`config.mk`:
```
export PLATFORM = asap7
export DESIGN_NAME = dec_scan_ctrl
export DESIGN_NICKNAME = d
export VERILOG_FILES = /design/src/rtl/dec_scan_ctrl.sv
export SDC_FILE = /design/constraint.sdc
export NUM_CORES = 1
export LEC_CHECK = 0
export ABC_AREA = 1
export BUFFER_PORTS_ARGS = -buffer_cell BUFx2_ASAP7_75t_R
export CAP_MARGIN = 10
export CORE_MARGIN = 1
export CORE_UTILIZATION = 55
export CORNER = BC
export CTS_CLUSTER_SIZE = 30
export DETAILED_ROUTE_END_ITERATION = 10
export GPL_TIMING_DRIVEN = 0
export MAX_ROUTING_LAYER = M5
export PLACE_DENSITY_LB_ADDON = 0.08
export SYNTH_ARGS = -nofsm -noshare
export SYNTH_HDL_FRONTEND = slang
export SYNTH_SLANG_ARGS = --single-unit
```
`constraint.sdc`:
```
# times in ps, capacitances in fF
create_clock -name clk -period 230 [get_ports clk]
set_clock_uncertainty 10 [all_clocks]
set_input_delay 23 -clock clk [delete_from_list [all_inputs] [get_ports clk]]
set_output_delay 23 -clock clk [all_outputs]
set_load 2 [all_outputs]
```
`src/rtl/dec_scan_ctrl.sv`:
```
// Scan controller that steps a 3-bit address for a downstream 3-to-8 decoder,
// holding each address for DWELL enabled cycles. Define SCAN_DOWN_EN to honour dir.
module dec_scan_ctrl #(
  parameter int DWELL = 1
) (
  input  logic       clk,
  input  logic       rst,
  input  logic       start,
  input  logic       stop,
  input  logic       hold,
  input  logic       dir,
  input  logic       single,
  output logic [2:0] w,
  output logic       en,
  output logic       busy,
  output logic       done
);

  typedef enum logic [1:0] {S_IDLE, S_RUN, S_DONE} state_t;

  localparam logic [3:0] DWELL_M1 = 4'(DWELL - 1);

  state_t     state_q, state_d;
  logic [2:0] w_q, w_d;
  logic [3:0] cnt_q, cnt_d;
  logic       en_q, en_d;
  logic       busy_q, busy_d;
  logic       done_q, done_d;
  logic       single_q, single_d;
  logic [2:0] start_w, first_w, last_w, next_w;

`ifdef SCAN_DOWN_EN
  logic down_q, down_d;

  assign down_d  = (state_q == S_IDLE && start) ? dir : down_q;
  assign start_w = dir ? 3'd7 : 3'd0;
  assign first_w = down_q ? 3'd7 : 3'd0;
  assign last_w  = down_q ? 3'd0 : 3'd7;
  assign next_w  = down_q ? (w_q - 3'd1) : (w_q + 3'd1);

  always_ff @(posedge clk) begin
    if (rst) down_q <= 1'b0;
    else     down_q <= down_d;
  end
`else
  logic unused_dir;

  assign unused_dir = dir;
  assign start_w    = 3'd0;
  assign first_w    = 3'd0;
  assign last_w     = 3'd7;
  assign next_w     = w_q + 3'd1;
`endif

  // cnt_q indexes the enabled cycle currently shown for w_q; an edge without
  // hold consumes it, so a hold never costs or grants an extra dwell cycle.
  always_comb begin
    state_d  = state_q;
    w_d      = w_q;
    cnt_d    = cnt_q;
    single_d = single_q;
    en_d     = 1'b0;
    busy_d   = 1'b0;
    done_d   = 1'b0;
    case (state_q)
      S_IDLE: begin
        if (start) begin
          state_d  = S_RUN;
          w_d      = start_w;
          cnt_d    = 4'd0;
          single_d = single;
          en_d     = 1'b1;
          busy_d   = 1'b1;
        end
      end
      S_RUN: begin
        if (stop) begin
          state_d = S_IDLE;
        end else if (hold) begin
          busy_d = 1'b1;
        end else begin
          busy_d = 1'b1;
          en_d   = 1'b1;
          if (cnt_q != DWELL_M1) begin
            cnt_d = cnt_q + 4'd1;
          end else begin
            cnt_d = 4'd0;
            if (w_q == last_w) begin
              if (single_q) begin
                state_d = S_DONE;
                busy_d  = 1'b0;
                en_d    = 1'b0;
                done_d  = 1'b1;
              end else begin
                w_d = first_w;
              end
            end else begin
              w_d = next_w;
            end
          end
        end
      end
      S_DONE:  state_d = S_IDLE;
      default: state_d = S_IDLE;
    endcase
  end

  always_ff @(posedge clk) begin
    if (rst) begin
      state_q  <= S_IDLE;
      w_q      <= 3'd0;
      cnt_q    <= 4'd0;
      en_q     <= 1'b0;
      busy_q   <= 1'b0;
      done_q   <= 1'b0;
      single_q <= 1'b0;
    end else begin
      state_q  <= state_d;
      w_q      <= w_d;
      cnt_q    <= cnt_d;
      en_q     <= en_d;
      busy_q   <= busy_d;
      done_q   <= done_d;
      single_q <= single_d;
    end
  end

  assign w    = w_q;
  assign en   = en_q;
  assign busy = busy_q;
  assign done = done_q;

endmodule

```
; ---- After elaboration in Yosys (flattened, before gate mapping)
; Cells that the tools add are included.
[totals]
inputBits = 7
reg_bits = 13
elab_cells = 60
output_inout_bits = 6
[classes]
bitwise_logic = 2
eq_ne = 11
n_reduce_logical = 8
muxes = 30
addsub = 2
[ops]
columns = operator, count
row1 = two-way mux 3 bit, 6
row2 = two-way mux 4 bit, 4
row3 = "!= test 3 bit, second input constant", 5
row4 = two-way mux 2 bit, 6
row5 = two-way mux 1 bit, 9
row6 = "!= test 2 bit, second input constant", 4
row7 = one-hot mux 4 bit (2 select lines), 1
row8 = one-hot mux 3 bit (2 select lines), 1
row9 = AND reduction 6 bit, 1
row10 = OR reduction 6 bit, 1
row11 = AND reduction 5 bit, 1
row12 = "adder 4 x 1 -> 4 bit, second input constant", 1
row13 = one-hot mux 1 bit (2 select lines), 2
row14 = one-hot mux 2 bit (2 select lines), 1
row15 = AND reduction 4 bit, 1
row16 = nonzero test 4 bit, 1
row17 = "adder 3 x 1 -> 3 bit, second input constant", 1
row18 = "equality test 3 bit, second input constant", 1
row19 = "equality test 2 x 1 -> 1 bit, second input constant", 1
row20 = zero test 2 bit, 1
row21 = inverter 1 bit, 2
row22 = AND reduction 2 bit, 1
row23 = nonzero test 2 bit, 1

; ---- Longest topological paths before layout
; Gate-level depths: netlist of the first run.
[depth]
ltp_word = 6
depth_mapped = 9
ltp_nobuf = 8

; ---- Worst setup path before layout of the first run
; OpenSTA, ideal clock, no wires.
[synth_path]
kind = register to register
start = reg state_q[1]
end = reg cnt_q[0]
slack_ps = 60.3
n_path_buf = 1
arrival_time_ps = 144.7
stages_incl_launch_ff = 8
period_less_slack_ps = 169.7
required_time_ps = 205.0
setup_time_ps = 15.0
path_cell_list = DFFHQNx1 > NAND2x2 > INVx5 > NAND2x2 > OAI21x1 > BUFx6f > AOI21x1 > OA21x2
[synth_between]
elab_chain_cells = 3
word_cells_on_any_way = 8
cone_classes = eq/ne: 4 / mux: 1 / reduce/logical: 3
[synth_rtl]
columns = element, line
row1 = "start, declared", 23  ; state_t state_q, state_d;
row2 = "start signal, assigned", 118  ; state_q <= state_d;
row3 = equality test 2 x 1 -> 1 bit or zero test 2 bit (tied branches), 65  ; case (state_q)
row4 = != test 2 bit (no source line) or nonzero test 2 bit (tied branches), n/a
row5 = AND reduction 4 bit (no source line), n/a
row6 = "end signal, assigned", 120  ; cnt_q <= cnt_d;
row7 = "end, declared", 25  ; logic [3:0] cnt_q, cnt_d;
; Several ways; a longest one is shown, not always the timed one.
; A chain may end at the register's enable or synchronous reset.

; ---- Worst setup path after layout of the first run
; Same ends and word-level chain as after synthesis.

==> results of run 1 <==
worst reg2reg max path, stage delays in order (launching register included):
cell      delay [ps]
DFFHQNx1          48
NAND2x2           29
INVx5             13
NAND2x2            9
OAI21x1           12
BUFx6f            20
AOI21x1           10
OA21x2            16
layer usage:
| layer | GRT usage (%) | vias up | routed length [um] |
|---|---|---|---|
| M1 | - | 318 | - |
| M2 | 10.8 | 372 | 63 |
| M3 | 9.26 | 27 | 71 |
| M4 | 2.00 | 10 | 10 |
| M5 | 2.66 | 0 | 8 |
| M6 | - | 0 | 0 |
| M7 | - | - | 0 |
flip-flops by register name (all words and copies together) (netlist names):
name / flops
cnt_q: 4
w: 3
state_q: 2
busy: 1
done: 1
en: 1
single_q: 1
cell type report:
class,count,area share (%)
Multi-Input combinational cell,59,46.8
Sequential cell,13,28.9
Tap cell,32,7.10
Inverter,17,6.66
Timing Repair Buffer,11,6.10
Clock buffer,4,2.22
Buffer,2,2.22
worst paths after layout:
kind | startpoint | to | cells past startpoint | slack [ps]
hold / removal | rst | w[0] | 3 | 2
setup / recovery | state_q[1] | cnt_q[0] | 7 | 56
setup reg to reg | state_q[1] | cnt_q[0] | 7 | 56
hold reg to reg | single_q | single_q | 2 | 39
cell usage after synthesis, drive strengths merged:
library cell and n:
AND2 3, AND3 5, AO21 1, AOI21 10, BUF 2, DFFHQN 13
INV 17, NAND2 13, NAND3 1, NOR2 10, NOR3 1, OA21 6
OAI21 5, OAI22 2, OR4 1, XNOR2 1
power breakdown:
part / total (mW) / internal (mW) / switching (mW)
Sequential: 0.0939 / 0.0902 / 0.00375
Clock: 0.0517 / 0.0231 / 0.0286
Combinational: 0.0420 / 0.0159 / 0.0261
Total: 0.188 / 0.129 / 0.0584
cells by family after synthesis:
family | synth area share (%)
simple gates | 29.3
xor+xnor | 1.44
compound gates | 24.7
flops | 34.1
buf+inv | 10.5
cells in the final DEF, fill, tap and decap left out:
cell      instances
DFFHQNx1         13
INVx4             1
NAND3x1           1
NOR3x1            1
INVx1            13
BUFx6f            2
OAI22x1           2
NOR2x1           10
INVx5             1
OA21x2            6
AND3x1            5
NAND2x2           2
AOI21x1          10
BUFx2            15
OR4x1             1
OAI21x1           5
AND2x2            3
NAND2x1          11
INVx2             2
XNOR2x2           1
AO21x1            1
repair_timing:
action / CTS / global route
hold buffers: 1 / 0
gates resized for setup: 0 / 0
endpoints found under the hold margin: 8 / 0
metrics by stage:
step	utilization (%)	hold WS (ps)	area [um2]
finish	68.7	1.64	13.1
global route	68.7	2.14	13.1
CTS	68.7	1.27	13.1
detailed placement	66.8	24.2	12.8
global placement	66.8	24.0	12.8
floorplan	-	22.6	11.1
==> results by group, run 1 <==
Clocking
  – Clk buf depth: 2
  – Clock Sink Count: 13
  – CTS buffer count: 3
  – Reg clk slew, reported paths: 19 ps
  – CTS H-tree lvls: 1
  – Post-CTS setup buffers: 0
  – Clk root buf: BUFx2
  – Clock tree from TritonCTS: built
  – Clock latency at the later pin of the worst-skew pair: 31 ps

Drt
  – Remaining routing DRC violations: 0
  – 1st-pass router iterations: 2
  – Wirelength per Cell: 1.11 um
  – Avg Vias per Cell: 5.27
  – Total wirelength of the detailed-routed design: 153 um
  – Antenna Nets Post-Route: 0
  – Starting DRC count in detailed routing: 8
  – Vias: 727

Critical path
  – Worst setup SP type: flop
  – Critical path endpoint category: flop
  – Cells along the critical path: NAND2x2 > INVx5 > NAND2x2 > OAI21x1 > BUFx6f > AOI21x1 > OA21x2
  – Worst path slowest cell: DFFHQNx1
  – Type of the worst setup path: flop to flop
  – Max FO, Critical Path: 10
  – Cell class contributing the biggest share of worst-path delay: flip-flops
  – Crit path top cell by count: NAND2x2
  – Worst path buffer plus inverter count: 2
  – Data required time at the worst endpoint: 244 ps
  – Biggest cell delay along the critical path: 48 ps
  – Signal arrival time at the worst endpoint: 188 ps

Placed design
  – IO buf count: 10
  – Number of placed instances with taps included: 133
  – Half-perimeter wire length after detailed placement: 121 um
  – Post-placement setup slack: 51.6 ps
  – Routability congestion estimate from global placement: 0.504

Die
  – I/O pins: 13
  – Initial Utilization: 58.1%
  – Die height: 6.49 um
  – Area inside the core boundary: 19.1 um2
  – Std-Cell Rows: 16
  – Die X-Extent: 6.49 um
  – Die footprint: 42.2 um2

Yosys
  – Post-synth net total: 98
  – Average cell area after synthesis: 0.122 um2
  – Yosys top cell area share: 34.1%
  – Top post-synthesis cells by area: DFFHQNx1, AOI21x1, NAND2x1
  – Yosys top cell by area: DFFHQNx1
  – Synthesized instance count: 91
  – Share of synthesized area occupied by flip-flops and latches: 34.1%
  – FF+latch count, synth: 13
  – Synth warnings: 1
  – Count of different cell masters after synthesis: 20
  – Cell area after synthesis: 11.1 um2

Timing
  – Unrepaired setup endpoints after global routing: no
  – Max Fclk: 5750 MHz
  – Slew at the pin with the worst max-slew slack: 42.5 ps
  – PnR worst setup slack: 56.1 ps
  – Final setup fails: 0
  – Normalized max-slew margin: 86.7%
  – Post-route clock period utilization: 75.6%
  – Final hold violation count: 0
  – Total count of max-transition violations in the final report: 0
  – Post-layout minimum cycle time: 174 ps
  – Final sum of negative setup slack: 0 ps

Power and ir drop
  – Total power after layout: 0.188 mW
  – Areal power density over the cells: 14300 mW/mm2
  – Leakage: 7.48 nW
  – Maximum vdd drop: 0.00397 V

Final layout
  – Layout-stage area growth over the synthesis result: 18.2%
  – Final-layout fill cell count: 114
  – Multi-input gate area in the final layout: 6.15 um2
  – Final layout net count: 114
  – Share of post-route cells with drive strength above 1: 31.1%
  – Register area: 3.79 um2
  – Diodes inserted: 0
  – Non-filler cells, final: 138

Min path
  – Path category of the worst min-delay check: input port to flop

Global route
  – Number of global-route vias before repair: 678
  – GRT Resource Usage Total: 6.53%
  – GRT overflow: 0
  – Wire length of the first global-routing pass: 267 um
  – Largest net degree at the start of global routing: 11

Flow run
  – Total of max-cap violations: 0

Run status
  – Status: completed
No activity file was read; power rests on OpenSTA's default activity.
==> run 2, diff against run 1 <==
==> constraint.sdc (replaced) <==
# times in ps, capacitances in fF
create_clock -name clk -period 160 [get_ports clk]
set_clock_uncertainty 10 [all_clocks]
set_input_delay 16 -clock clk [delete_from_list [all_inputs] [get_ports clk]]
set_output_delay 16 -clock clk [all_outputs]
set_load 2 [all_outputs]
==> run 2 against run 1 <==
Net effect:
- die area unchanged
- cell count is 10% higher
- register-to-register slack lost 58 ps
- via count is 13% higher
- sequential power is 43% higher
- critical path depth unchanged
- the flow now finishes with violations (setup timing)
- global-route usage increased by 1.3 points
- combinational power increased by 80%
- largest power group unchanged
- first-iteration DRC count grew to 3.1 times the previous value
==> results by group, run 2 (synthesis results as in run 1) <==
Critical path
  – Signal arrival time at the worst endpoint: 177 ps
  – Cell class contributing the biggest share of worst-path delay: flip-flops
  – Startpoint of the lowest-slack register-to-register path: state_q[1]
  – Biggest cell delay along the critical path: 48 ps
  – End of the worst register-to-register path: cnt_q[1]
  – Crit path top cell by count: NAND2x2
  – Worst setup SP type: flop
  – R2R setup slack: -2 ps
  – Worst-case reg-to-reg path depth: 7
  – Critical path endpoint category: flop
  – Worst path slowest cell: DFFHQNx1
  – Max FO, Critical Path: 5
  – Logic depth of the worst setup path including buffers: 7
  – Type of the worst setup path: flop to flop
  – Data required time at the worst endpoint: 175 ps
  – Worst path buffer plus inverter count: 2
  – Cells along the critical path: NAND2x2 > INVx5 > NAND2x2 > OAI21x1 > BUFx6f > AOI21x1 > OA21x2

Min path
  – Source of the worst hold timing path: rst
  – Path category of the worst min-delay check: input port to flop
  – Hold-critical path depth: 4
  – Hold path endpoint: cnt_q[1]

Timing
  – Normalized max-slew margin: 88.6%
  – Post-route clock period utilization: 101%
  – Final setup fails: 5
  – Final hold violation count: 0
  – Post-layout minimum cycle time: 162 ps
  – Slew at the pin with the worst max-slew slack: 36.5 ps
  – Max Fclk: 6190 MHz
  – Total count of max-transition violations in the final report: 0
  – Unrepaired setup endpoints after global routing: yes
  – PnR worst setup slack: -1.59 ps

Global route
  – M2 layer usage reported by global route: 12.7%
  – Number of global-route vias before repair: 775
  – GRT overflow: 0
  – GRT Resource Usage Total: 7.86%
  – Most used routing layer in global routing: M2
  – Wire length of the first global-routing pass: 317 um
  – Global Route M4 Usage: 2.50%
  – M3 Track Usage GR: 11.9%
  – Largest net degree at the start of global routing: 8

Power and ir drop
  – Pint: 0.195 mW
  – Maximum vdd drop: 0.00639 V
  – Proportion of power drawn by combinational gates: 26.5%
  – Leakage: 9.08 nW
  – Part of the total power dissipated in the clock network: 26.4%
  – Total power after layout: 0.285 mW
  – P_sw: 0.0892 mW
  – Share of total power consumed by net switching: 31.4%
  – Proportion of power drawn by flip-flops and latches: 47.0%
  – Areal power density over the cells: 19700 mW/mm2

Die
  – Die height: 6.49 um
  – Die footprint: 42.2 um2
  – Std-Cell Rows: 16
  – Initial Utilization: 58.1%
  – I/O pins: 13
  – Die X-Extent: 6.49 um
  – Area inside the core boundary: 19.1 um2

Final layout
  – Top library cells by usage in the layout, fill and taps aside: BUFx2, INVx1, DFFHQNx1
  – Number of flip-flops under the largest register name: 4
  – Layout-stage area growth over the synthesis result: 30.2%
  – Diodes inserted: 0
  – Most common cell after layout, fill and taps aside: BUFx2
  – Post-layout utilization of the core: 75.6%
  – Final layout net count: 128
  – Largest register by flop count: cnt_q
  – Share of post-route cells with drive strength above 1: 41.7%
  – Non-filler cells, final: 152

Clocking
  – Clock latency at the later pin of the worst-skew pair: 31 ps
  – Reg clk slew, reported paths: 19 ps
  – Clk buf depth: 2
  – Clk root buf: BUFx2
  – Clock tree from TritonCTS: built
  – CTS buffer count: 3
  – CTS H-tree lvls: 1
  – Clock Sink Count: 13

Drt
  – Vias: 824
  – Starting DRC count in detailed routing: 25
  – Antenna Nets Post-Route: 0
  – 1st-pass router iterations: 2
  – Wirelength per Cell: 1.24 um
  – Total wirelength of the detailed-routed design: 188 um
  – Remaining routing DRC violations: 0
  – Avg Vias per Cell: 5.42

Run status
  – Violated checks: setup timing
  – Status: finished, violations left

Placed design
  – IO buf count: 10
  – Routability congestion estimate from global placement: 0.505
  – Number of placed instances with taps included: 133
  – Half-perimeter wire length after detailed placement: 130 um

Flow run
  – Total of max-cap violations: 0
-- run 2: cell count changes in the layout (fill, tap and decap cells not counted), sizes merged --
cell / previous run / this run
BUF: 17 / 31
-- run 2: how the worst max path moves through the flow --
stage / slack [ps] / endpoint / startpoint
after global placement: -16 / cnt_q[0] / state_q[1]
after CTS: -0.3 / cnt_q[1] / state_q[1]
after floorplan: -9 / cnt_q[0] / state_q[1]
final: -2 / cnt_q[1] / state_q[1]
after global routing: -9 / cnt_q[3] / state_q[1]
after detailed placement: -18 / cnt_q[0] / state_q[1]
-- run 2: metal layers --
metal	wire length [um]	vias to the layer above
M2	74	420
M1	-	346
M5	6	0
M7	0	-
M3	90	43
M6	0	0
M4	15	15
-- run 2: layout make-up --
cell class,instances,area [um2]
timing repair buffer,25,1.98
inverter,17,0.889
clock buffer,4,0.292
tap,32,0.933
multi-input combinational,59,6.27
buffer,2,0.292
fill,93,4.67
sequential,13,3.81
-- run 2: stage by stage --
stage | worst slack, ps | setup TNS [ps] | instance area (um2) | hold slack [ps]
2_1_floorplan | -8.89 | -32.8 | 11.2 | 15.6
3_3_place_gp | -16.3 | -90.2 | 12.9 | 17.1
3_5_place_dp | -17.5 | -95.3 | 12.9 | 17.3
4_1_cts | -0.263 | -0.503 | 14.2 | 0.0431
5_1_grt | -8.60 | -43.4 | 14.5 | 0.465
6_report | -1.59 | -5.04 | 14.5 | 0.767
-- run 2: worst register-to-register path: cells and delay by family, from the launching register on --
| family | cells | stage delay (ps) |
|---|---|---|
| and+or+nand+nor | 2 | 30 |
| AOI/OAI and AO/OA | 3 | 39 |
| DFF | 1 | 48 |
| buffers and inverters | 2 | 29 |
-- run 2: what timing repair did --
action / in CTS / in global routing
hold buffers: 2 / 1
pin swaps: 2 / 2
cloned: 1 / 0
setup buffers: 9 / 2
setup endpoints to repair: 7 / 8
hold endpoints to repair: 9 / 1
resized for setup: 1 / 1
-- run 2: power by group through the flow --
stage	sequential [mW]	clock (mW)	combinational (mW)
global route	0.134	0.0799	0.0789
detailed placement	0.139	0	0.0613
finish	0.134	0.0752	0.0755
CTS	0.134	0.0754	0.0725
floorplan	0.139	0	0.0522
global placement	0.139	0	0.0607
==> run 3, diff against run 2 <==
--- a/config.mk
+++ b/config.mk
@@ -14,6 +14,7 @@
 export CTS_CLUSTER_SIZE = 30
 export DETAILED_ROUTE_END_ITERATION = 10
 export GPL_TIMING_DRIVEN = 0
+export HOLD_SLACK_MARGIN = 3.0
 export MAX_ROUTING_LAYER = M5
 export PLACE_DENSITY_LB_ADDON = 0.08
 export SYNTH_ARGS = -nofsm -noshare
==> run 3 against run 2 <==
Net effect:
- the run still ends with setup timing unresolved
- cell count grew 2.0%
- combinational power grew 2%
- setup slack lost 0.11 ps
- global-route usage grew 0.068 points
- sequential share of layout area shrank 0.39 points
- die area is the same
- first-iteration DRC count shrank 4.0%
- register-to-register slack is essentially flat
- critical path depth is the same
- count of clock-buffer cells in the layout is the same
- critical path type unchanged
- largest cell class unchanged
==> results by group, run 3 (synthesis results as in run 1) <==
Clocking
  – Clk root buf: BUFx2
  – Clk buf depth: 2
  – Reg clk slew, reported paths: 18 ps
  – CTS H-tree lvls: 1
  – CTS buffer count: 3
  – Clock Sink Count: 13
  – Clock tree from TritonCTS: built
  – Clock latency at the later pin of the worst-skew pair: 32 ps

Power and ir drop
  – Areal power density over the cells: 19500 mW/mm2
  – Maximum vdd drop: 0.00648 V
  – Leakage: 9.21 nW

Global route
  – Wire length of the first global-routing pass: 320 um
  – GRT Resource Usage Total: 7.93%
  – Number of global-route vias before repair: 788
  – Largest net degree at the start of global routing: 8
  – GRT overflow: 0

Drt
  – Wirelength per Cell: 1.22 um
  – Avg Vias per Cell: 5.35
  – Remaining routing DRC violations: 0
  – Vias: 830
  – 1st-pass router iterations: 2
  – Starting DRC count in detailed routing: 24
  – Total wirelength of the detailed-routed design: 189 um
  – Antenna Nets Post-Route: 0

Critical path
  – Worst setup SP type: flop
  – Critical path endpoint category: flop
  – Signal arrival time at the worst endpoint: 177 ps
  – Max FO, Critical Path: 5
  – Type of the worst setup path: flop to flop
  – Data required time at the worst endpoint: 175 ps

Die
  – Area inside the core boundary: 19.1 um2
  – Std-Cell Rows: 16
  – Initial Utilization: 58.1%
  – Die X-Extent: 6.49 um
  – I/O pins: 13
  – Die footprint: 42.2 um2
  – Die height: 6.49 um

Min path
  – Path category of the worst min-delay check: input port to flop

Timing
  – Normalized max-slew margin: 88.6%
  – Post-layout minimum cycle time: 162 ps
  – Final sum of negative setup slack: -5.48 ps
  – PnR worst setup slack: -1.70 ps
  – Post-route clock period utilization: 101%
  – Slew at the pin with the worst max-slew slack: 36.6 ps
  – Final setup fails: 5
  – Unrepaired setup endpoints after global routing: yes
  – Final hold violation count: 0
  – Max Fclk: 6180 MHz
  – Total count of max-transition violations in the final report: 0

Run status
  – Violated checks: setup timing
  – Status: finished, violations left

Final layout
  – Largest register by flop count: cnt_q
  – Most common cell after layout, fill and taps aside: BUFx2
  – Number of flip-flops under the largest register name: 4
  – Non-filler cells, final: 155
  – Layout-stage area growth over the synthesis result: 32.2%
  – Share of post-route cells with drive strength above 1: 43.1%
  – Final layout net count: 131
  – Diodes inserted: 0
  – Final-layout fill cell count: 90
  – Top library cells by usage in the layout, fill and taps aside: BUFx2, INVx1, DFFHQNx1

Placed design
  – Routability congestion estimate from global placement: 0.505
  – IO buf count: 10
  – Half-perimeter wire length after detailed placement: 130 um
  – Number of placed instances with taps included: 133

Flow run
  – Total of max-cap violations: 0
==> run 3: cell count changes in the layout (fill, tap and decap cells not counted) <==
cell	previous run	this run
BUFx2	18	21
==> run 3: worst max-delay path, cell delays in order (launching register included) <==
cell and delay (ps):
DFFHQNx1 48, NAND2x2 22, INVx5 8, NAND2x2 8, OAI21x1 13, BUFx6f 20
AOI21x1 9, OA21x2 16
==> run 3: worst paths after layout <==
path                                 start  endpoint  slack (ps)  cells past startpoint
worst max-delay path            state_q[1]  cnt_q[1]          -2                      7
worst max register to register  state_q[1]  cnt_q[1]          -2                      7
worst min-delay path                 start  single_q           6                      3
worst min register to register    single_q  single_q          40                      2
==> run 3: routing by layer <==
| layer | routed length [um] | GRT usage, % |
|---|---|---|
| M3 | 91 | 11.7 |
| M7 | 0 | - |
| M4 | 16 | 2.50 |
| M5 | 6 | 2.46 |
| M2 | 76 | 13.2 |
| M6 | 0 | - |
==> run 3: area by class of cell <==
type | instances | area [um2] | share of cell area (%)
timing repair buffer | 28 | 2.20 | 15.0
sequential | 13 | 3.81 | 25.9
inverter | 17 | 0.889 | 6.06
clock buffer | 4 | 0.292 | 1.99
multi-input combinational | 59 | 6.27 | 42.7
tap | 32 | 0.933 | 6.36
buffer | 2 | 0.292 | 1.99
==> run 3: report_power, final <==
part | total, mW | internal [mW] | leakage (nW) | switching (mW)
Clock | 0.0754 | 0.0333 | 0.174 | 0.0421
Combinational | 0.0772 | 0.0335 | 6.88 | 0.0437
Sequential | 0.134 | 0.130 | 2.16 | 0.00405
Total | 0.286 | 0.197 | 9.21 | 0.0898
==> run 3: repair_timing <==
action,CTS,global route
resized for setup,1,1
setup buffers,9,2
gates cloned,1,0
hold buffers,6,0
setup endpoints to repair,7,8
pin swaps,2,2
hold endpoints to repair,11,0
==> run 3: metrics by stage <==
step / area, um2 / total power [mW] / utilization, % / setup slack (ps) / hold slack (ps)
floorplan: 11.2 / 0.191 / - / -8.89 / 15.6
global placement: 12.9 / 0.200 / 67.4 / -16.3 / 17.1
detailed placement: 12.9 / 0.201 / 67.4 / -17.5 / 17.3
CTS: 14.5 / 0.284 / 75.8 / -0.263 / 6.64
global route: 14.7 / 0.294 / 76.8 / -8.57 / 5.37
finish: 14.7 / 0.286 / 76.8 / -1.70 / 6.29
